This design was run with modified .lib files in place of the original ASAP7 PDK's. Gate delays, capacitances and power were changed (see the excerpt below), so these are not the results of the original ASAP7. The PDK's .lef, .gds and wire RC files are unchanged.

`src/rtl/decoder_mon_pkg.sv`:
```
// Shared constants and types for the Decoder1 dual-rail bus monitor:
// rail positions, folding geometry, MISR polynomial and the recovered-field struct.
package decoder_mon_pkg;

   localparam int PAIRS       = 13;
   localparam int A_W         = 2 * PAIRS;
   localparam int D_W         = 107;
   localparam int W_W         = 41;
   localparam int X_W         = 69;
   localparam int FOLD_IN_W   = D_W + W_W + X_W;
   localparam int FOLD_CHUNKS = 7;

   localparam logic [31:0] MISR_POLY = 32'h04C11DB7;

   // Index of the true rail of each field; the complement sits one bit below.
   localparam int INTR_RAIL   = 1;
   localparam int CB_RAIL     = 3;
   localparam int IR_RAIL0    = 5;
   localparam int STATE_RAIL0 = 21;

   typedef struct packed {
      logic       intr;
      logic       cb;
      logic [7:0] ir;
      logic [2:0] state;
   } fields_t;

   typedef logic [9:0] key_t;

   function automatic key_t key_of(input fields_t f);
      return {f.intr, f.cb, f.ir};
   endfunction

endpackage

```
`src/rtl/decoder_sig_misr.sv`:
```
// MISR over the decoder outputs: the {x,w,d} word is XOR-folded into 32 bits
// and mixed into a left-shifting CRC-32 style register.
module decoder_sig_misr
   import decoder_mon_pkg::*;
#(
   parameter int SIG_W = 32
) (
   input  logic                 CLK,
   input  logic                 RESET,
   input  logic                 en,
   input  logic                 clear,
   input  logic [FOLD_IN_W-1:0] din,
   output logic [SIG_W-1:0]     sig
);

   logic [32*FOLD_CHUNKS-1:0] padded;
   logic [31:0]               chunk [FOLD_CHUNKS];
   logic [31:0]               fold;
   logic [SIG_W-1:0]          sig_reg;
   logic [SIG_W-1:0]          sig_next;

   assign padded = {{(32*FOLD_CHUNKS-FOLD_IN_W){1'b0}}, din};

   generate
      for (genvar gi = 0; gi < FOLD_CHUNKS; gi++) begin : g_chunk
         assign chunk[gi] = padded[32*gi +: 32];
      end
   endgenerate

   always_comb begin
      fold = '0;
      for (int i = 0; i < FOLD_CHUNKS; i++) begin
         fold = fold ^ chunk[i];
      end
      sig_next = {sig_reg[SIG_W-2:0], 1'b0}
               ^ (sig_reg[SIG_W-1] ? MISR_POLY[SIG_W-1:0] : '0)
               ^ fold[SIG_W-1:0];
   end

   always_ff @(posedge CLK or posedge RESET) begin
      if (RESET) begin
         sig_reg <= '0;
      end else if (clear) begin
         sig_reg <= '0;
      end else if (en) begin
         sig_reg <= sig_next;
      end
   end

   assign sig = sig_reg;

endmodule

```
`src/rtl/decoder_abus_monitor.sv`:
```
// Receive-side monitor for the Decoder1 dual-rail bus: pair checking, field
// recovery, opcode-boundary tracking and a MISR over the d/w/x outputs.
module decoder_abus_monitor
   import decoder_mon_pkg::*;
#(
   parameter int SIG_W    = 32,
   parameter int ERRCNT_W = 8,
   parameter int STEP_W   = 4
) (
   input  logic                CLK,
   input  logic                RESET,
   input  logic                en,
   input  logic                clear,
   input  logic [A_W-1:0]      a,
   input  logic [D_W-1:0]      d,
   input  logic [W_W-1:0]      w,
   input  logic [X_W-1:0]      x,
   output logic                intr,
   output logic                cb,
   output logic [7:0]          ir,
   output logic [2:0]          state,
   output logic                fields_valid,
   output logic [PAIRS-1:0]    pair_err_mask,
   output logic [ERRCNT_W-1:0] err_cnt,
   output logic                opcode_done,
   output logic [STEP_W-1:0]   step_cnt,
   output logic [SIG_W-1:0]    signature
);

   logic [PAIRS-1:0]    bad;
   logic                sample_ok;
   fields_t             sample_f;
   key_t                sample_key;

   fields_t             fields_reg;
   logic                fields_valid_reg;
   logic [PAIRS-1:0]    mask_reg;
   logic [ERRCNT_W-1:0] err_cnt_reg;
   logic                done_reg;
   logic [STEP_W-1:0]   step_cnt_reg;
   logic                have_key_reg;
   key_t                key_reg;
   logic [STEP_W-1:0]   run_cnt_reg;

   generate
      for (genvar gi = 0; gi < PAIRS; gi++) begin : g_pair
         assign bad[gi] = (a[2*gi] == a[2*gi+1]);
      end
      for (genvar gi = 0; gi < 8; gi++) begin : g_ir
         assign sample_f.ir[7-gi] = a[IR_RAIL0 + 2*gi];
      end
      for (genvar gi = 0; gi < 3; gi++) begin : g_state
         assign sample_f.state[2-gi] = a[STATE_RAIL0 + 2*gi];
      end
   endgenerate

   assign sample_f.intr = a[INTR_RAIL];
   assign sample_f.cb   = a[CB_RAIL];
   assign sample_ok     = ~|bad;
   assign sample_key    = key_of(sample_f);

   always_ff @(posedge CLK or posedge RESET) begin
      if (RESET) begin
         fields_reg       <= '0;
         fields_valid_reg <= 1'b0;
         mask_reg         <= '0;
         err_cnt_reg      <= '0;
         done_reg         <= 1'b0;
         step_cnt_reg     <= '0;
         have_key_reg     <= 1'b0;
         key_reg          <= '0;
         run_cnt_reg      <= '0;
      end else if (clear) begin
         // Recovered fields and the last step count deliberately survive a clear.
         fields_valid_reg <= 1'b0;
         mask_reg         <= '0;
         err_cnt_reg      <= '0;
         done_reg         <= 1'b0;
         have_key_reg     <= 1'b0;
         run_cnt_reg      <= '0;
      end else if (en) begin
         done_reg <= 1'b0;
         mask_reg <= mask_reg | bad;
         if (!sample_ok) begin
            fields_valid_reg <= 1'b0;
            if (err_cnt_reg != '1) begin
               err_cnt_reg <= err_cnt_reg + 1'b1;
            end
         end else begin
            fields_valid_reg <= 1'b1;
            fields_reg       <= sample_f;
            if (!have_key_reg) begin
               have_key_reg <= 1'b1;
               key_reg      <= sample_key;
               run_cnt_reg  <= STEP_W'(1);
            end else if (sample_key == key_reg) begin
               if (run_cnt_reg != '1) begin
                  run_cnt_reg <= run_cnt_reg + 1'b1;
               end
            end else begin
               done_reg     <= 1'b1;
               step_cnt_reg <= run_cnt_reg;
               key_reg      <= sample_key;
               run_cnt_reg  <= STEP_W'(1);
            end
         end
      end else begin
         done_reg <= 1'b0;
      end
   end

   decoder_sig_misr #(
      .SIG_W (SIG_W)
   ) u_misr (
      .CLK   (CLK),
      .RESET (RESET),
      .en    (en && sample_ok),
      .clear (clear),
      .din   ({x, w, d}),
      .sig   (signature)
   );

   assign intr          = fields_reg.intr;
   assign cb            = fields_reg.cb;
   assign ir            = fields_reg.ir;
   assign state         = fields_reg.state;
   assign fields_valid  = fields_valid_reg;
   assign pair_err_mask = mask_reg;
   assign err_cnt       = err_cnt_reg;
   assign opcode_done   = done_reg;
   assign step_cnt      = step_cnt_reg;

endmodule

```
`config.mk`:
```
export PLATFORM = asap7
export DESIGN_NAME = decoder_abus_monitor
export DESIGN_NICKNAME = d
export VERILOG_FILES = /design/src/rtl/decoder_mon_pkg.sv /design/src/rtl/decoder_sig_misr.sv /design/src/rtl/decoder_abus_monitor.sv
export SDC_FILE = /design/constraint.sdc
export NUM_CORES = 1
export LEC_CHECK = 0
export ABC_AREA = 0
export BC_NLDM_LIB_FILES = /design/modified/asap7sc7p5t_AO_RVT_FF_nldm_211120.lib /design/modified/asap7sc7p5t_INVBUF_RVT_FF_nldm_220122.lib /design/modified/asap7sc7p5t_OA_RVT_FF_nldm_211120.lib /design/modified/asap7sc7p5t_SIMPLE_RVT_FF_nldm_211120.lib /design/modified/asap7sc7p5t_SEQ_RVT_FF_nldm_220123.lib
export BUFFER_PORTS_ARGS = -buffer_cell BUFx2_ASAP7_75t_R
export CORE_MARGIN = 2
export CORE_UTILIZATION = 55
export CORNER = BC
export CTS_CLUSTER_DIAMETER = 15
export DETAILED_ROUTE_END_ITERATION = 7
export GPL_TIMING_DRIVEN = 0
export PLACE_DENSITY = 0.95
export SKIP_LAST_GASP = 1
export SYNTH_ARGS = -nofsm -noshare
export SYNTH_HDL_FRONTEND = slang
export SYNTH_HIERARCHICAL = 1
export SYNTH_MINIMUM_KEEP_SIZE = 0
export SYNTH_SLANG_ARGS = --single-unit
export TNS_END_PERCENT = 10
```
`constraint.sdc`:
```
# times in ps, capacitances in fF
create_clock -name CLK -period 720 [get_ports CLK]
set_input_delay 72 -clock CLK [delete_from_list [all_inputs] [get_ports CLK]]
set_output_delay 72 -clock CLK [all_outputs]
set_load 1 [all_outputs]
```
`asap7_excerpts/config.mk`:
```
# Excerpt of asap7/config.mk
# The design's config.mk overrides what is set with ?=.
export DONT_USE_CELLS          = *x1p*_ASAP7* *xp*_ASAP7*
export DONT_USE_CELLS          += SDF* ICG*
export MIN_ROUTING_LAYER       ?= M2
export MIN_CLK_ROUTING_LAYER   ?= M4
export MAX_ROUTING_LAYER       ?= M7
```
`asap7_excerpts/tech.lef`:
```
# Excerpt of asap7/lef/asap7_tech_1x_201209.lef
LAYER M1
  TYPE ROUTING ;
  DIRECTION VERTICAL ;
  PITCH 0.036 ;
  WIDTH 0.018 ;
END M1
LAYER M2
  TYPE ROUTING ;
  DIRECTION HORIZONTAL ;
  WIDTH 0.018 ;
  PITCH 0.045 0.036 ;
END M2
LAYER M3
  TYPE ROUTING ;
  DIRECTION VERTICAL ;
  PITCH 0.036 ;
  WIDTH 0.018 ;
END M3
LAYER M4
  TYPE ROUTING ;
  DIRECTION HORIZONTAL ;
  PITCH 0.048 ;
  WIDTH 0.024 ;
END M4
LAYER M5
  TYPE ROUTING ;
  DIRECTION VERTICAL ;
  PITCH 0.048 ;
  WIDTH 0.024 ;
END M5
LAYER M6
  TYPE ROUTING ;
  DIRECTION HORIZONTAL ;
  PITCH 0.064 ;
  WIDTH 0.032 ;
END M6
LAYER M7
  TYPE ROUTING ;
  DIRECTION VERTICAL ;
  PITCH 0.064 ;
  WIDTH 0.032 ;
  TYPE ROUTING ;
  DIRECTION VERTICAL ;
END M7
# Excerpt of asap7/lef/asap7sc7p5t_28_R_1x_220121a.lef
SITE asap7sc7p5t
  CLASS CORE ;
  SIZE 0.054 BY 0.270 ;
END asap7sc7p5t
```
`asap7_excerpts/setRC.tcl`:
```
# Excerpt of asap7/setRC.tcl
# kohm/um and fF/um, for estimates until the routed wires are extracted.
set_layer_rc -layer M2 -resistance 4.62311E-02 -capacitance 1.84542E-01
set_layer_rc -layer M3 -resistance 3.63251E-02 -capacitance 1.53955E-01
set_layer_rc -layer M4 -resistance 2.03083E-02 -capacitance 1.89434E-01
set_layer_rc -layer M5 -resistance 1.93005E-02 -capacitance 1.71593E-01
set_layer_rc -layer M6 -resistance 1.18619E-02 -capacitance 1.76146E-01
set_layer_rc -layer M7 -resistance 1.25311E-02 -capacitance 1.47030E-01
set_wire_rc -signal -resistance 3.23151E-02 -capacitance 1.73323E-01
set_wire_rc -clock -resistance 5.13971E-02 -capacitance 1.44549E-01
```
`asap7_excerpts/modified/cells.lib`:
```
/* Modified .lib (not the original ASAP7 values) */
/* An excerpt, not the whole library; the values are the modified ones that the flow read. It holds,
   for a selection of cell families, the type with the most instances after synthesis of run 1. Some
   cells of the worst setup path after synthesis of run 1 are included. Delay tables are given for
   some arcs of that path, cut to the rows and columns near its slews and loads. Where several
   tables fit an arc's edges, the slowest sets its delay; tables that set no delay on this path are
   left out. Further tables are examples, with their first few index points only. All files have the
   units and conditions of the first. Other cells, attributes and tables are omitted. */
/* /design/modified/asap7sc7p5t_AO_RVT_FF_nldm_211120.lib (modified) */
library (asap7sc7p5t_AO_RVT_FF_nldm_211120) {
  delay_model : table_lookup;
  capacitive_load_unit (1,ff);
  leakage_power_unit : "1pW";
  time_unit : "1ps";
  voltage_unit : "1V";
  nom_voltage : 0.77;
  lu_table_template (delay_template_7x7_x1) {
    variable_1 : input_net_transition;
    variable_2 : total_output_net_capacitance;
  }
  cell (AO21x1_ASAP7_75t_R) {
    area : 0.08748;
    leakage_power () {
      value : 220.621;
    }
    pin (Y) {
      direction : output;
      function : "(A1 * A2) + (B)";
      timing () {
        related_pin : "A1";
        timing_sense : positive_unate;
        timing_type : combinational;
        cell_rise (delay_template_7x7_x1) {
          index_1 ("5, 10, 20");
          index_2 ("0.72, 1.44, 2.88");
          values ( \
            "14.6435, 17.345, 22.1836", \
            "15.6862, 18.392, 23.2243", \
            "17.4126, 20.1679, 25.0515" \
          );
        }
      }
    }
    pin (A1) {
      direction : input;
      capacitance : 0.607608;
    }
    pin (A2) {
      direction : input;
      capacitance : 0.62149;
    }
    pin (B) {
      direction : input;
      capacitance : 0.621774;
    }
  }
}
/* /design/modified/asap7sc7p5t_INVBUF_RVT_FF_nldm_220122.lib (modified) */
library (asap7sc7p5t_INVBUF_RVT_FF_nldm_211120) {
  lu_table_template (delay_template_7x7_x1) {
    variable_1 : input_net_transition;
    variable_2 : total_output_net_capacitance;
  }
  cell (BUFx2_ASAP7_75t_R) {
    area : 0.0729;
    leakage_power () {
      value : 140.036;
    }
    pin (Y) {
      direction : output;
      function : "A";
      timing () {
        related_pin : "A";
        timing_sense : positive_unate;
        timing_type : combinational;
        cell_fall (delay_template_7x7_x1) {
          index_1 ("10, 20, 40");
          index_2 ("5.76, 11.52, 23.04");
          values ( \
            "25.8685, 34.4046, 50.9771", \
            "29.727, 38.2112, 54.7746", \
            "35.8931, 44.4887, 61.0733" \
          );
        }
      }
    }
    pin (A) {
      direction : input;
      capacitance : 0.530879;
    }
  }
  cell (INVx1_ASAP7_75t_R) {
    area : 0.04374;
    leakage_power () {
      value : 94.2608;
    }
    pin (Y) {
      direction : output;
      function : "!A";
      timing () {
        related_pin : "A";
        timing_sense : negative_unate;
        timing_type : combinational;
        cell_fall (delay_template_7x7_x1) {
          index_1 ("20, 40, 80");
          index_2 ("1.44, 2.88");
          values ( \
            "15.9515, 22.5435", \
            "20.4362, 29.3501", \
            "25.9443, 37.713" \
          );
        }
      }
    }
    pin (A) {
      direction : input;
      capacitance : 0.765762;
    }
  }
}
/* /design/modified/asap7sc7p5t_OA_RVT_FF_nldm_211120.lib (modified) */
library (asap7sc7p5t_OA_RVT_FF_nldm_211120) {
  lu_table_template (delay_template_7x7_x1) {
    variable_1 : input_net_transition;
    variable_2 : total_output_net_capacitance;
  }
  cell (OA211x2_ASAP7_75t_R) {
    area : 0.11664;
    pin (Y) {
      direction : output;
      function : "(A1 * B * C) + (A2 * B * C)";
      timing () {
        related_pin : "B";
        timing_sense : positive_unate;
        timing_type : combinational;
        when : "(A1 * !A2 * C)";
        cell_rise (delay_template_7x7_x1) {
          index_1 ("20, 40");
          index_2 ("1.44, 2.88, 5.76");
          values ( \
            "33.5527, 37.719, 44.6425", \
            "38.3967, 42.5985, 49.6133" \
          );
        }
      }
    }
    pin (A1) {
      direction : input;
      capacitance : 0.579048;
    }
    pin (A2) {
      direction : input;
      capacitance : 0.610348;
    }
    pin (B) {
      direction : input;
      capacitance : 0.467608;
    }
    pin (C) {
      direction : input;
      capacitance : 0.478569;
    }
  }
  cell (OA21x2_ASAP7_75t_R) {
    area : 0.10206;
    leakage_power () {
      value : 339.788;
    }
    pin (Y) {
      direction : output;
      function : "(A1 * B) + (A2 * B)";
    }
    pin (A1) {
      direction : input;
      capacitance : 0.661642;
    }
    pin (A2) {
      direction : input;
      capacitance : 0.693884;
    }
    pin (B) {
      direction : input;
      capacitance : 0.680863;
    }
  }
}
/* /design/modified/asap7sc7p5t_SIMPLE_RVT_FF_nldm_211120.lib (modified) */
library (asap7sc7p5t_SIMPLE_RVT_FF_nldm_250407) {
  lu_table_template (delay_template_7x7) {
    variable_1 : input_net_transition;
    variable_2 : total_output_net_capacitance;
  }
  power_lut_template (power_template_7x7) {
    variable_1 : input_transition_time;
    variable_2 : total_output_net_capacitance;
  }
  cell (AND2x2_ASAP7_75t_R) {
    area : 0.08748;
    cell_leakage_power : 119.72;
    leakage_power () {
      value : 119.72;
    }
    pin (Y) {
      direction : output;
      function : "(A * B)";
      timing () {
        related_pin : "A";
        timing_sense : positive_unate;
        timing_type : combinational;
        cell_rise (delay_template_7x7) {
          index_1 ("5, 10");
          index_2 ("1.44, 2.88, 5.76");
          values ( \
            "16.1258, 18.887, 23.6501", \
            "17.2021, 19.9607, 24.7176" \
          );
        }
      }
    }
    pin (A) {
      direction : input;
      capacitance : 0.639046;
    }
    pin (B) {
      direction : input;
      capacitance : 0.652022;
    }
  }
  cell (NAND2x1_ASAP7_75t_R) {
    area : 0.08748;
    cell_leakage_power : 127.06;
    leakage_power () {
      value : 127.06;
    }
    pin (Y) {
      direction : output;
      function : "(!A) + (!B)";
      timing () {
        related_pin : "A";
        timing_sense : negative_unate;
        timing_type : combinational;
        cell_rise (delay_template_7x7) {
          index_1 ("10, 20, 40");
          index_2 ("0.72, 1.44, 2.88");
          values ( \
            "13.7152, 16.656, 22.3771", \
            "17.9497, 21.4487, 27.3954", \
            "24.079, 28.576, 36.3244" \
          );
        }
      }
      internal_power () {
        related_pin : "B";
        rise_power (power_template_7x7) {
          index_1 ("5, 10, 20");
          index_2 ("0.72, 1.44, 2.88");
          values ( \
            "0.264172, 0.288825, 0.311383", \
            "0.24094, 0.26233, 0.287209", \
            "0.232727, 0.245523, 0.26269" \
          );
        }
      }
    }
    pin (A) {
      direction : input;
      capacitance : 1.13293;
    }
    pin (B) {
      direction : input;
      capacitance : 1.13458;
    }
  }
  cell (NOR2x1_ASAP7_75t_R) {
    area : 0.08748;
    cell_leakage_power : 70.6443;
    leakage_power () {
      value : 70.6443;
    }
    pin (Y) {
      direction : output;
      function : "(!A * !B)";
      timing () {
        related_pin : "A";
        timing_sense : negative_unate;
        timing_type : combinational;
        cell_rise (delay_template_7x7) {
          index_1 ("5, 10");
          index_2 ("0.72, 1.44");
          values ( \
            "10.0221, 12.8124", \
            "11.8222, 14.7016" \
          );
        }
      }
    }
    pin (A) {
      direction : input;
      capacitance : 0.958707;
    }
    pin (B) {
      direction : input;
      capacitance : 0.971687;
    }
  }
  cell (OR4x1_ASAP7_75t_R) {
    area : 0.10206;
    cell_leakage_power : 182.335;
    leakage_power () {
      value : 182.335;
    }
    pin (Y) {
      direction : output;
      function : "(A) + (B) + (C) + (D)";
    }
    pin (A) {
      direction : input;
      capacitance : 0.735762;
    }
    pin (B) {
      direction : input;
      capacitance : 0.687282;
    }
    pin (C) {
      direction : input;
      capacitance : 0.685814;
    }
    pin (D) {
      direction : input;
      capacitance : 0.706096;
    }
  }
  cell (OR5x2_ASAP7_75t_R) {
    area : 0.13122;
    pin (Y) {
      direction : output;
      function : "(A) + (B) + (C) + (D) + (E)";
      timing () {
        related_pin : "D";
        timing_sense : positive_unate;
        timing_type : combinational;
        cell_fall (delay_template_7x7) {
          index_1 ("10, 20, 40");
          index_2 ("1.44, 2.88, 5.76");
          values ( \
            "54.5095, 59.4951, 67.4471", \
            "56.8035, 61.7794, 69.7377", \
            "60.881, 65.8405, 73.7968" \
          );
        }
      }
    }
    pin (A) {
      direction : input;
      capacitance : 0.635335;
    }
    pin (B) {
      direction : input;
      capacitance : 0.585248;
    }
    pin (C) {
      direction : input;
      capacitance : 0.58302;
    }
    pin (D) {
      direction : input;
      capacitance : 0.582882;
    }
    pin (E) {
      direction : input;
      capacitance : 0.629891;
    }
  }
  cell (TIEHIx1_ASAP7_75t_R) {
    area : 0.04374;
    cell_leakage_power : 2.11887;
    leakage_power () {
      value : 2.11887;
    }
    pin (H) {
      direction : output;
      function : "1";
    }
  }
  cell (XNOR2x2_ASAP7_75t_R) {
    area : 0.16038;
    cell_leakage_power : 270.139;
    leakage_power () {
      value : 270.139;
    }
    pin (Y) {
      direction : output;
      function : "(A * B) + (!A * !B)";
      timing () {
        related_pin : "B";
        timing_sense : negative_unate;
        timing_type : combinational;
        when : "!A";
        cell_fall (delay_template_7x7) {
          index_1 ("5, 10, 20");
          index_2 ("1.44, 2.88, 5.76");
          values ( \
            "33.4016, 36.9304, 42.7118", \
            "35.0337, 38.5556, 44.3361", \
            "37.6317, 41.1554, 46.949" \
          );
        }
      }
      internal_power () {
        related_pin : "B";
        rise_power (power_template_7x7) {
          index_1 ("5, 10, 20");
          index_2 ("1.44, 2.88");
          values ( \
            "1.51189, 1.53575", \
            "1.49744, 1.51988", \
            "1.48869, 1.51157" \
          );
        }
      }
    }
    pin (A) {
      direction : input;
      capacitance : 0.974016;
    }
    pin (B) {
      direction : input;
      capacitance : 0.912906;
    }
  }
}
/* /design/modified/asap7sc7p5t_SEQ_RVT_FF_nldm_220123.lib (modified) */
library (asap7sc7p5t_SEQ_RVT_FF_nldm_220123) {
  lu_table_template (delay_template_7x7) {
    variable_1 : input_net_transition;
    variable_2 : total_output_net_capacitance;
  }
  power_lut_template (passive_power_template_7x1) {
    variable_1 : input_transition_time;
  }
  cell (DFFASRHQNx1_ASAP7_75t_R) {
    area : 0.37908;
    leakage_power () {
      value : 398.502;
    }
    pin (QN) {
      direction : output;
      function : "IQN";
      timing () {
        related_pin : "CLK";
        timing_sense : non_unate;
        timing_type : rising_edge;
        cell_rise (delay_template_7x7) {
          index_1 ("5, 10");
          index_2 ("0.72, 1.44, 2.88");
          values ( \
            "51.7215, 56.6661, 64.8276", \
            "53.8426, 58.8014, 66.9668" \
          );
        }
      }
    }
    pin (CLK) {
      direction : input;
      capacitance : 0.508184;
      internal_power () {
        when : "(!D * !RESETN * !SETN * !QN)";
        rise_power (passive_power_template_7x1) {
          index_1 ("5, 10, 20");
          values ( \
            "0.41478, 0.408778, 0.402965" \
          );
        }
      }
    }
    pin (D) {
      direction : input;
      capacitance : 0.629663;
    }
    pin (RESETN) {
      direction : input;
      capacitance : 0.810938;
    }
    pin (SETN) {
      direction : input;
      capacitance : 1.1761;
    }
    ff (IQN,IQNN) {
      clear : "!SETN";
      clocked_on : "CLK";
      next_state : "!D";
      preset : "!RESETN";
    }
  }
}
```
# results with the modified .lib
# Yosys cells after proc, flatten, opt, wreduce, memory -nomap -nowiden
# Cells that the tools add are included.
# totals
register_bits,87
latchBits,0
mem_bits_rw,0
mem_bits_ro,0
in_bits,247
out_inout_bits,72
wordCells,87
n_memories,0
# classes
add_sub_neg,2
multipliers,0
div_mod_pow,0
n_lt_le_gt_ge,0
eq_ne,19
shift,0
n_mux,28
bitwise_logic,12
reduce_logical,13
# op_table
operator,count
bitwise XOR 32 bit,7
2-to-1 mux 32 bit,2
2-to-1 mux 8 bit,4
bitwise XOR 32 x 25 -> 32 bit,1
2-to-1 mux 27 bit,1
2-to-1 mux 13 bit,2
2-to-1 mux 4 bit,6
2-to-1 mux 10 bit,2
equality test 1 bit,13
bitwise OR 13 bit,1
OR reduction 13 bit,1
2-to-1 mux 1 bit,11
equality test 10 bit,1
AND reduction 3 bit,3
adder 8 x 1 -> 8 bit (second input constant),1
!= test 8 bit (second input constant),1
nonzero test 2 bit,4
AND reduction 5 bit,1
adder 4 x 1 -> 4 bit (second input constant),1
!= test 2 bit (second input constant),2
!= test 4 x 3 -> 1 bit (second input constant),1
!= test 4 bit (second input constant),1
AND reduction 4 bit,1
NOT 1 bit,3
3 further kinds,3

# Logic depth before layout (Yosys ltp)
# Gate-level depths: netlist of run 1.
# depth
word_depth,9
depth_mapped,10
mapped_depth_nobuf,7

# By module
# Netlist of run 1, hierarchy kept.
# by_module_without_submodules
module,instances,cells_each,area_per_inst_um2,seq_area_each_um2
decoder_sig_misr,1,366,58.335,12.131
decoder_abus_monitor,1,286,42.355,20.849

# Worst setup path after synthesis of run 1
# OpenSTA, ideal clock, no wires.
# synth_timing
path_kind,input port to flip-flop
startpoint,input port a[22]
endpoint,"register u_misr.sig_reg[15], in the netlist u_misr/sig[15]"
setup_ps,21.2
arrival_ps,347.0
required_time_ps,698.8
setup_slack_ps,351.8
path_stages,8
n_path_buf,1
path_cell_list,XNOR2x2 > OR4x1 > OR5x2 > INVx4 > INVx1 > BUFx2 > NAND2x1 > OA211x2
# synth_between
elab_chain_len,5
# synth_lines
item,line,source
from (decl),decoder_abus_monitor.sv:14,"input logic [A_W-1:0] a,"
equality test 1 bit,decoder_abus_monitor.sv:47,assign bad[gi] = (a[2*gi] == a[2*gi+1]);
OR reduction 13 bit,decoder_abus_monitor.sv:59,assign sample_ok = ~|bad;
logical NOT 1 bit,decoder_abus_monitor.sv:59,
logical AND 1 bit,decoder_abus_monitor.sv:117,".en (en && sample_ok),"
nonzero test 2 bit (no source line),n/a,
to (signal assigned),decoder_sig_misr.sv:46,sig_reg <= sig_next;
to (decl),decoder_sig_misr.sv:19,logic [SIG_W-1:0] sig_reg;
# Every way passes these cells.
# A chain may end at the register's enable or synchronous reset.

# Worst setup path after layout of run 1
# layout_timing
startpoint,input port a[13]
endpoint,"register u_misr.sig_reg[15], in the netlist u_misr/sig[15]"
# Same word-level chain as after synthesis.

# Cells and area after synthesis of run 1, for the excerpt's cell types
# synth_cell_usage
cell,count,total_area_um2
XNOR2x2,179,28.708
DFFASRHQNx1,87,32.980
INVx1,79,3.455
NAND2x1,61,5.336
OA21x2,34,3.470
OA211x2,25,2.916
AO21x1,20,1.750
AND2x2,18,1.575
BUFx2,17,1.239
NOR2x1,10,0.875
OR4x1,5,0.510
TIEHIx1,2,0.087
OR5x2,1,0.131
other types (18),114,17.656
all cells,652,100.689

# Cell delays on the worst setup path before layout of run 1
# OpenSTA, ideal clock, no wires.
# synth_launch
path_kind,input port to flip-flop
input_arrival_ps,72.0
# synth_path_arcs
cell,pins,edges,input_transition_ps,fanout,output_load_fF,cell_delay_ps
XNOR2x2,B -> Y,rise -> fall,0.0,3,2.03,33.2
OR4x1,B -> Y,fall -> fall,13.7,2,1.27,38.5
OR5x2,D -> Y,fall -> fall,17.8,3,4.69,66.3
INVx4,A -> Y,fall -> rise,31.7,6,5.11,20.0
INVx1,A -> Y,rise -> fall,24.2,5,2.65,22.9
BUFx2,A -> Y,fall -> fall,28.6,10,11.31,40.6
NAND2x1,A -> Y,fall -> rise,38.1,1,0.47,21.9
OA211x2,B -> Y,rise -> rise,22.1,1,0.63,31.7
# synth_capture
arrival_ps,347.0
required_time_ps,698.8
setup_slack_ps,351.8

# results with the modified .lib
==> reports/results.tsv, run 1 <==
stage	metric	value	unit
status	status	completed	
global_route	grt_pass1_vias	7436	
sta	finalHoldViolCount	0	
power	comb_power_share	0.412	
floorplanning	ios	319	
cts	htreeDepth	3	
yosys	async_flop_share	1.000	
route	viasPerCell	6.327	
route	vias	7409	
sta	final-setup-viol-count	0	
yosys	synth_cells	652	
route	ant_nets	0	
placement	dp_hpwl	2.503	mm
finish	n_fill_cell	774	
cts	path_clk_slew	26	ps
setup_path	crit_buf_inv	4	
yosys	ys_ff_latch	87	
power	power_density	4520	nW/µm²
finish	drive_gt1_frac	0.6048	
route	routedWlPerCell	2.374	µm
finish	largest_reg_flops	32	
sta	grt_setup_unrepaired	no	
setup_path	start_kind	input port	
global_route	grt_max_degree	33	
power	power.switching	0.1405	mW
setup_path	critPathMaxStageDelay	67	ps
run	cap_viol_max_count	0	
yosys	avgSynthCellArea	0.1544	µm²
cts	cts_buffers	9	
global_route	grt_use_total	0.1072	
cts	clk_path_buf_depth	2	
setup_path	crit_top_cell	BUFx2	
floorplanning	dieArea	307.3	µm²
cts	clock_latency	60	ps
yosys	ys_seq_area_frac	0.3275	
min_path	min_path_type	in -> async	
finish	area_delta_synth_final	32.64	%
cts	cts_setup_buffers	0	
cts	cts_root_buffer	BUFx4	
yosys	synth_ff_type	DFFASRHQNx1	
setup_path	critPathArrivalTime	392	ps
power	power.leakage	166.8	nW
setup_path	cp_slowest_cell	OR5x2	
sta	period_minus_slack	350.8	ps
cts	postCtsResizedCells	0	
finish	layout.nets	1315	
power	vdd_drop_max	2606	µV
setup_path	path_class	in -> reg	
sta	fin_skew	4.137	ps
power	switching_share	0.2327	
cts	cts_tree	built	
floorplanning	fp.dieW	17.53	µm
floorplanning	die_y	17.53	µm
sta	slew_viol_final	0	
sta	fin_crit_sh	0.4872	
setup_path	path_max_fanout	10	
power	clockPowerShare	0.336	
sta	holdWs	19.02	ps
power	p_int	0.4630	mW
route	wl	2.780	mm
setup_path	crit_required	761	ps
setup_path	cp-end-kind	flop	
placement	gp_congestion	0.6170	
power	seq_power_share	0.252	
setup_path	cp_cell_sequence	BUFx2 -> XNOR2x2 -> OR4x1 -> OR5x2 -> INVx4 -> INVx1 -> BUFx2 -> NAND2x1 -> OA211x2	
floorplanning	floorplan.initialDensity	0.5660	
cts	clkSinkCount	87	
yosys	syn_area	100.7	µm²
sta	finalSetupTns	0	ps
floorplanning	num_rows	49	
route	drt-pass1-iter-count	4	
yosys	synth_cell_types	31	
finish	diodes	0	
route	drc_errors	0	
sta	tightest_slew	112.1	ps
sta	max_slew_margin	0.6497	
global_route	grt_overflow	0	
floorplanning	core_area	177.9	µm²
setup_path	cp_top_family	simple AND/OR/NAND/NOR gates	
global_route	grt_pass1_wl	4.071	mm
yosys	yosysWarnings	33	
route	drt_iter0_markers	101	
sta	max_freq	2.851	GHz
placement	place.port_buffers	317	
cts	holdBufCountCts	0	
==> through the flow <==
step / util / cell area [µm²] / cells / total power [mW] / worst slack (ps)
3_5_place_dp: 0.7363 / 131.0 / 1154 / 0.4042 / 306.5
3_3_place_gp: 0.7329 / 130.4 / 1152 / 0.3995 / 306.0
2_1_floorplan: - / 104.4 / 737 / 0.3330 / 351.8
6_report: 0.7508 / 133.6 / 1171 / 0.6036 / 369.2
5_1_grt: 0.7508 / 133.6 / 1171 / 0.6162 / 358.6
4_1_cts: 0.7489 / 133.2 / 1170 / 0.6024 / 369.8
==> Yosys cell counts (10+ instances only) <==
| master | n | area (µm²) |
|---|---|---|
| AND2x2 | 18 | 1.575 |
| AO21x1 | 20 | 1.750 |
| BUFx2 | 17 | 1.239 |
| DFFASRHQNx1 | 87 | 32.98 |
| INVx1 | 79 | 3.455 |
| NAND2x1 | 61 | 5.336 |
| NOR2x1 | 10 | 0.8748 |
| OA211x2 | 25 | 2.916 |
| OA21x2 | 34 | 3.470 |
| XNOR2x1 | 48 | 8.398 |
| XNOR2x2 | 179 | 28.71 |
| XOR2x2 | 28 | 4.491 |
==> power groups by stage <==
stage / sequential (mW) / clock, mW / combinational [mW]
floorplan: 0.158 / 0 / 0.175
global placement: 0.158 / 0 / 0.242
detailed placement: 0.157 / 0 / 0.247
CTS: 0.152 / 0.203 / 0.248
global route: 0.152 / 0.209 / 0.255
finish: 0.152 / 0.203 / 0.249
==> metal layers <==
| layer | up-vias | track usage | routed length (µm) |
|---|---|---|---|
| M1 | 2692 | - | - |
| M2 | 3831 | 0.1772 | 728 |
| M6 | 0 | 0 | 0 |
| M4 | 160 | 0.09335 | 558 |
| M7 | - | 0 | 0 |
| M3 | 724 | 0.2107 | 1262 |
| M5 | 2 | 0.04956 | 230 |
==> cell usage in the layout (no fill, tap or decap), types with 20 or more instances in the layout <==
cell / Yosys / final
XOR2x2: 28 / 28
DFFASRHQNx1: 87 / 87
XNOR2x2: 179 / 179
AO21x1: 20 / 20
NAND2x1: 61 / 61
XNOR2x1: 48 / 48
OA211x2: 25 / 25
BUFx2: 17 / 334
INVx1: 79 / 77
OA21x2: 34 / 34
TIEHIx1: 2 / 87
==> layout make-up <==
cell class                 instances  area [µm²]  share of cell area
clock inverter                     4      0.3353            0.002511
tie                               87       3.805             0.02849
inverter                          81       3.660             0.02740
sequential                        87       32.98              0.2469
timing repair buffer             320       24.01              0.1798
multi-input combinational        460       61.73              0.4622
clock buffer                      12       1.910             0.01430
tap                               98       2.858             0.02140
buffer                            22       2.260             0.01692
==> cell families (layout without fill, tap and decap cells) <==
group,after synthesis,in the layout,synth area share
xor+xnor,255,255,0.4131
compound gates,89,89,0.09485
other cells,2,87,0.0008688
simple gates,116,116,0.1051
flops,87,87,0.3275
buf+inv,103,439,0.05850
==> final timing paths <==
kind                                      from              to  slack [ps]  depth (start not counted)
worst max-delay path                     a[13]  u_misr/sig[15]         369                          9
worst min-delay path                     RESET      err_cnt[4]          19                          2
worst max register to register      err_cnt[0]      err_cnt[0]         404                          7
worst min register to register  u_misr/sig[28]  u_misr/sig[28]          58                          1
max in group asynchronous                RESET           ir[6]         612                          4
min in group CLK                         a[23]        state[1]          31                          2
Note: power is estimated with default switching activity, not from simulation.
==> run 2: changes to the inputs <==
--- a/config.mk
+++ b/config.mk
@@ -5,16 +5,16 @@
 export SDC_FILE = /design/constraint.sdc
 export NUM_CORES = 1
 export LEC_CHECK = 0
-export ABC_AREA = 0
+export ABC_AREA = 1
 export BC_NLDM_LIB_FILES = /design/modified/asap7sc7p5t_AO_RVT_FF_nldm_211120.lib /design/modified/asap7sc7p5t_INVBUF_RVT_FF_nldm_220122.lib /design/modified/asap7sc7p5t_OA_RVT_FF_nldm_211120.lib /design/modified/asap7sc7p5t_SIMPLE_RVT_FF_nldm_211120.lib /design/modified/asap7sc7p5t_SEQ_RVT_FF_nldm_220123.lib
 export BUFFER_PORTS_ARGS = -buffer_cell BUFx2_ASAP7_75t_R
 export CORE_MARGIN = 2
-export CORE_UTILIZATION = 55
+export CORE_UTILIZATION = 47
 export CORNER = BC
 export CTS_CLUSTER_DIAMETER = 15
 export DETAILED_ROUTE_END_ITERATION = 7
 export GPL_TIMING_DRIVEN = 0
-export PLACE_DENSITY = 0.95
+export PLACE_DENSITY = 0.88
 export SKIP_LAST_GASP = 1
 export SYNTH_ARGS = -nofsm -noshare
 export SYNTH_HDL_FRONTEND = slang
==> constraint.sdc (replaced) <==
# times in ps, capacitances in fF
create_clock -name CLK -period 290 [get_ports CLK]
set_input_delay 29 -clock CLK [delete_from_list [all_inputs] [get_ports CLK]]
set_output_delay 29 -clock CLK [all_outputs]
set_load 1 [all_outputs]
# results with the modified .lib
==> run 2 against run 1 <==
  * Combinational power grew to 5.3 times the previous value
  * Critical path depth increased by 4
  * Core utilization shrank 12 points
  * Die area up 26%
  * Global-route usage is 1.6 points lower
  * Register-to-register slack got worse by 400 ps
  * Clock power rose by 110%
  * Sequential share of layout area decreased by 2.8 points
  * Synthesized cell count rose by 29%
  * Count of clock-buffer cells in the layout is 2 lower
  * Setup slack worse by 360 ps
  * Area after synthesis rose by 14%
==> reports/results.tsv, run 2 <==
stage	metric	value	unit	change
status	status	completed		
finish	layout.cells.most_common	BUFx2		
power	power	2.283	mW	+280%
global_route	grt_pass1_vias	8571		+15%
sta	max_freq	3.519	GHz	
sta	fin_crit_sh	0.9798		
min_path	min_path_type	in -> reg		
yosys	ys_seq_area_frac	0.2863		-0.04125
setup_path	start_kind	input port		
yosys	syn_area	115.2	µm²	+14%
route	wl	2.981	mm	+7.2%
global_route	grt_max_degree	28		-15%
finish	final_util	0.6303		-0.1205
finish	drive_gt1_frac	0.5309		-0.07393
global_route	grt_pass1_wl	4.467	mm	+9.7%
sta	fin_skew	4.747	ps	+0.6099 ps
cts	cts_root_buffer	BUFx4		
yosys	synth_top_area_cell	DFFASRHQNx1		
finish	largest_reg_flops	32		unchanged
yosys	async_flop_share	1.000		unchanged
power	power_density	15130	nW/µm²	+230%
sta	finalHoldViolCount	0		unchanged
sta	slew_viol_final	0		unchanged
cts	cts_tree	built		
cts	postCtsResizedCells	0		unchanged
route	drt_iter0_markers	129		+28%
floorplanning	floorplan.initialDensity	0.4813		-0.08471
finish	area_delta_synth_final	30.96	%	
finish	layout_common_cells	BUFx2, XOR2x2, INVx1		
sta	max_slew_margin	0.6258		-0.02391
yosys	synth_cells	838		+29%
route	drt-pass1-iter-count	4		unchanged
global_route	grt_use_total	0.09133		-0.01589
route	viasPerCell	6.025		-4.8%
yosys	yosysMostFrequentCell	XOR2x2		
cts	clock_latency	62	ps	+2 ps
sta	period_minus_slack	284.1	ps	
setup_path	reg2reg_from	key_reg[2]		
sta	final-setup-viol-count	0		unchanged
placement	gp_congestion	0.6241		+1.2%
setup_path	cp-end-kind	flop		
floorplanning	dieArea	386.3	µm²	+26%
placement	dp_hpwl	2.640	mm	+5.5%
cts	clkSinkCount	87		unchanged
floorplanning	num_rows	57		+16%
setup_path	critPathArrivalTime	325	ps	-68 ps
sta	grt_setup_unrepaired	yes		
route	vias	8483		+14%
min_path	min_path_cells	3		
floorplanning	ios	319		unchanged
min_path	hp-start	a[7]		
cts	path_clk_slew	28	ps	+2 ps
finish	multi_input_area	72.94	µm²	+18%
floorplanning	die_y	19.66	µm	+12%
yosys	synth_common_cells	XOR2x2, INVx1, DFFASRHQNx1		
cts	cts_buffers	9		unchanged
yosys	synth_ff_type	DFFASRHQNx1		
floorplanning	core_area	239.3	µm²	+35%
yosys	synth_top_area_share	0.2863		-0.04125
cts	htreeDepth	3		unchanged
floorplanning	fp.dieW	19.66	µm	+12%
yosys	yosysWarnings	33		unchanged
yosys	synth_cell_types	32		+3.2%
setup_path	reg2regPathDepth	9		+2
power	vdd_drop_max	7035	µV	+170%
cts	clk_path_buf_depth	2		unchanged
finish	diodes	0		unchanged
placement	place.port_buffers	317		unchanged
finish	seq_area	32.98	µm²	unchanged
finish	layout.nets	1536		+17%
setup_path	crit_required	331	ps	-431 ps
route	drc_errors	0		unchanged
global_route	grt_overflow	0		unchanged
yosys	synthTopCellsByArea	DFFASRHQNx1, XOR2x2, XNOR2x2		
route	ant_nets	0		unchanged
power	power.leakage	177.6	nW	+6.5%
finish	n_fill_cell	1144		+48%
yosys	ys_ff_latch	87		unchanged
setup_path	cp-startpoint	a[17]		
run	cap_viol_max_count	0		unchanged
yosys	avgSynthCellArea	0.1375	µm²	-11%
setup_path	path_class	in -> reg		
sta	tightest_slew	119.7	ps	+7.651 ps
route	routedWlPerCell	2.117	µm	-11%
setup_path	path_max_fanout	10		unchanged
==> run 2: changes by cell type in the layout (fill, tap and decap cells not counted), sizes merged, moves of 25 or more <==
| cell | previous run | this run |
|---|---|---|
| OA211 | 25 | 0 |
| BUF | 354 | 385 |
| XNOR2 | 227 | 72 |
| OA21 | 34 | 0 |
| XOR2 | 28 | 183 |
| INV | 85 | 163 |
| AO21 | 20 | 66 |
| NOR2 | 10 | 49 |
| AOI21 | 1 | 58 |
| AND2 | 18 | 51 |
==> run 2: final timing paths <==
| check | slack (ps) | end |
|---|---|---|
| min reg2reg | 63 | fields_valid |
| min | 5 | ir[6] |
| max reg2reg | 6 | key_reg[8] |
| max in group asynchronous | 169 | u_misr/sig[14] |
| max | 6 | u_misr/sig[25] |
| min in group asynchronous | 16 | u_misr/sig[19] |
==> run 2: power breakdown <==
| group | switching (mW) | internal (mW) | leakage (nW) |
|---|---|---|---|
| clock | 0.180 | 0.245 | 3.02 |
| combinational | 0.434 | 0.871 | 154 |
| sequential | 0.0462 | 0.506 | 20.3 |
| total | 0.660 | 1.62 | 178 |
==> run 2: routing by layer <==
metal / wire length (µm) / vias up / global-route usage
M5: 227 / 0 / 0.04433
M4: 525 / 155 / 0.07473
M6: 0 / 0 / 0
M2: 848 / 4379 / 0.1496
M7: 0 / - / 0
M1: - / 3302 / -
M3: 1379 / 647 / 0.1822
==> run 2: stage by stage <==
| step | setup TNS [ps] | instance area, µm² | setup slack [ps] | hold slack [ps] | instances |
|---|---|---|---|---|---|
| global route | 0 | 150.9 | 0.03020 | 1.720 | 1408 |
| floorplan | -130.4 | 119.0 | -9.511 | 30.72 | 923 |
| detailed placement | -2014 | 146.4 | -70.96 | 39.87 | 1358 |
| CTS | 0 | 150.1 | 3.656 | 0.03397 | 1398 |
| finish | 0 | 150.9 | 5.854 | 5.275 | 1408 |
| global placement | -1995 | 145.4 | -69.39 | 49.51 | 1354 |
==> run 2: what timing repair did <==
action | in CTS | in global routing
hold buffers | 23 | 6
setup endpoints to repair | 6 | 30
setup buffers | 1 | 4
endpoints found under the hold margin | 90 | 7
pin swaps | 0 | 2
==> run 2: cells by family after synthesis <==
family | share of synthesized area
buffers and inverters | 0.07974
xor gates and xnor gates | 0.3582
AOI/OAI and AO/OA | 0.1353
and+or+nand+nor | 0.1397
other | 0.0007594
DFF | 0.2863
==> run 2: area by class of cell <==
type	instances	share of cell area
well taps	114	0.02204
clock inverters	6	0.003576
inverters	157	0.04600
plain buffers	20	0.01537
flip-flops and latches	87	0.2186
repair buffers	355	0.1767
multi-input cells	572	0.4835
tie cells	87	0.02522
clock buffers	10	0.008988
==> run 2: critical path, stage by stage <==
cell and delay [ps]:
BUFx2 13, BUFx2 23, XNOR2x2 45, NOR2x1 16
AND3x1 25, AND3x1 24, BUFx6f 20, NOR2x2 19
NOR2x1 19, INVx2 21, BUFx6f 27, AO21x1 25
OAI22x1 14
==> run 3: changes to the inputs <==
--- a/config.mk
+++ b/config.mk
@@ -11,9 +11,10 @@
 export CORE_MARGIN = 2
 export CORE_UTILIZATION = 47
 export CORNER = BC
-export CTS_CLUSTER_DIAMETER = 15
+export CTS_CLUSTER_DIAMETER = 40
 export DETAILED_ROUTE_END_ITERATION = 7
 export GPL_TIMING_DRIVEN = 0
+export MAX_ROUTING_LAYER = M5
 export PLACE_DENSITY = 0.88
 export SKIP_LAST_GASP = 1
 export SYNTH_ARGS = -nofsm -noshare
# results with the modified .lib
==> run 3 against run 2 <==
  * Wire length down 0.13%
  * Largest power group unchanged
  * Combinational power about the same
  * Clock power barely moved
  * Largest cell class unchanged
  * Power down 0.11%
  * Sequential share of layout area about the same
  * Critical path type unchanged
==> reports/results.tsv, run 3 (synthesized netlist as in run 2, its figures left out) <==
stage	metric	value	unit	change
status	status	completed		
route	ant_nets	0		unchanged
cts	cts_tree	built		
floorplanning	dieArea	386.3	µm²	unchanged
finish	layout.nets	1533		-0.20%
power	power.leakage	177.4	nW	-0.16%
global_route	grt_use_total	0.1192		+0.02786
min_path	min_path_type	in -> reg		
placement	place.port_buffers	317		unchanged
setup_path	start_kind	input port		
global_route	grt_pass1_wl	4.458	mm	-0.20%
finish	layout.cells.most_common	BUFx2		
finish	fin_cells	1405		-0.21%
global_route	grt_overflow	0		unchanged
sta	fin_skew	4.526	ps	-0.2210 ps
cts	postCtsResizedCells	0		unchanged
global_route	m2_usage	0.1559		+0.006309
route	drt-pass1-iter-count	4		unchanged
sta	tightest_slew	118.1	ps	-1.603 ps
route	wl	2.977	mm	-0.13%
setup_path	critPathArrivalTime	324	ps	about the same
sta	slew_viol_final	0		unchanged
floorplanning	ios	319		unchanged
finish	diodes	0		unchanged
floorplanning	core_area	239.3	µm²	unchanged
placement	dp_hpwl	2.640	mm	unchanged
sta	finalHoldViolCount	0		unchanged
sta	holdWs	4.731	ps	-0.5448 ps
finish	layout_common_cells	BUFx2, XOR2x2, INVx1		
cts	cts_buffers	9		unchanged
global_route	m4_usage	0.06820		-0.006538
power	vdd_drop_max	7037	µV	about the same
sta	final-setup-viol-count	0		unchanged
cts	cts_root_buffer	BUFx4		
setup_path	cp-end-kind	flop		
route	vias	8462		-0.25%
global_route	gr-usage-m3	0.1838		+0.001606
floorplanning	die_y	19.66	µm	unchanged
route	routed-wl-m4	506	µm	-3.6%
finish	largest_reg_flops	32		unchanged
placement	placed_cell_area	146.4	µm²	unchanged
route	viasPerCell	6.023		about the same
route	wirelength_m2	872	µm	+2.8%
route	drc_errors	0		unchanged
setup_path	path_max_fanout	10		unchanged
sta	max_slew_margin	0.6308		+0.005009
cts	htreeDepth	3		unchanged
placement	gp_congestion	0.7064		+13%
sta	grt_setup_unrepaired	yes		
cts	path_clk_slew	28	ps	about the same
global_route	grt_pass1_vias	8585		+0.16%
finish	area_delta_synth_final	30.74	%	
cts	clkSinkCount	87		unchanged
power	power_density	15140	nW/µm²	about the same
sta	layout_setup_ws	6.194	ps	+0.3398 ps
setup_path	crit_required	331	ps	about the same
cts	clk_path_buf_depth	2		unchanged
finish	final_cell_area	150.6	µm²	-0.16%
setup_path	path_class	in -> reg		
finish	final_util	0.6293		-0.001036
sta	max_freq	3.524	GHz	+0.12%
sta	period_minus_slack	283.8	ps	-0.3398 ps
global_route	grt_max_degree	28		unchanged
route	routedWlPerCell	2.119	µm	about the same
floorplanning	floorplan.initialDensity	0.4813		unchanged
finish	drive_gt1_frac	0.5298		-0.001090
route	drt_iter0_markers	126		-2.3%
global_route	grt_busiest_layer	M3		
placement	dp_cells	1358		unchanged
route	wl_m3	1.373	mm	-0.44%
cts	clock_latency	62	ps	about the same
run	cap_viol_max_count	0		unchanged
floorplanning	fp.dieW	19.66	µm	unchanged
sta	fin_crit_sh	0.9786		-0.001172
floorplanning	num_rows	57		unchanged
placement	pre_cts_ws	-71.08	ps	-0.1185 ps
-- run 3: cell types whose count changed in the layout (fill, tap and decap cells not counted), sizes merged --
cell	change
BUF	-3
-- run 3: worst paths after layout --
kind / start / end / slack (ps) / depth (start not counted)
max reg2reg: key_reg[8] / key_reg[6] / 7 / 8
min: a[1] / intr / 5 / 3
max: a[23] / u_misr/sig[25] / 6 / 14
min reg2reg: fields_valid / fields_valid / 63 / 1
max in group asynchronous: RESET / u_misr/sig[14] / 169 / 6
min in group asynchronous: RESET / u_misr/sig[19] / 16 / 4
-- run 3: final cells by class --
class / instances / area [µm²]
fill: 1148 / 88.73
sequential: 87 / 32.98
multi-input combinational: 572 / 72.94
clock buffer: 10 / 1.356
timing repair buffer: 352 / 26.40
clock inverter: 6 / 0.5395
inverter: 157 / 6.940
buffer: 20 / 2.318
tie: 87 / 3.805
tap: 114 / 3.324
-- run 3: power by group --
group	internal, mW	total, mW	switching (mW)
registers	0.506	0.553	0.0461
logic	0.868	1.30	0.433
clock network	0.245	0.426	0.181
-- run 3: repair_timing --
| action | in CTS | in global routing |
|---|---|---|
| hold endpoints to repair | 90 | 6 |
| pin swaps | 0 | 1 |
| setup buffers | 1 | 2 |
| gates cloned | 0 | 0 |
| setup endpoints to repair | 6 | 27 |
| hold buffers | 23 | 5 |
-- run 3: metal layers --
metal  up-vias  part of all wire
M4         151              0.17
M1        3296                 -
M5           0             0.076
M7           -                 0
M3         636              0.46
M6           0                 0
M2        4379              0.29
-- run 3: through the flow --
| stage | power (mW) | TNS (ps) |
|---|---|---|
| finish | 2.280 | 0 |
| detailed placement | 1.855 | -2018 |
| floorplan | 1.552 | -130.4 |
| global route | 2.344 | -0.2758 |
| global placement | 1.834 | -1998 |
| CTS | 2.286 | 0 |
-- run 3: critical path, stage by stage --
cell and delay (ps):
BUFx2 12, BUFx2 17, XNOR2x2 42, NOR2x1 17, NAND2x1 13, NOR2x1 19, AND3x1 24, BUFx6f 20
NOR2x2 19, NOR2x1 19, INVx2 21, BUFx6f 27, AO21x1 25, OAI22x1 14
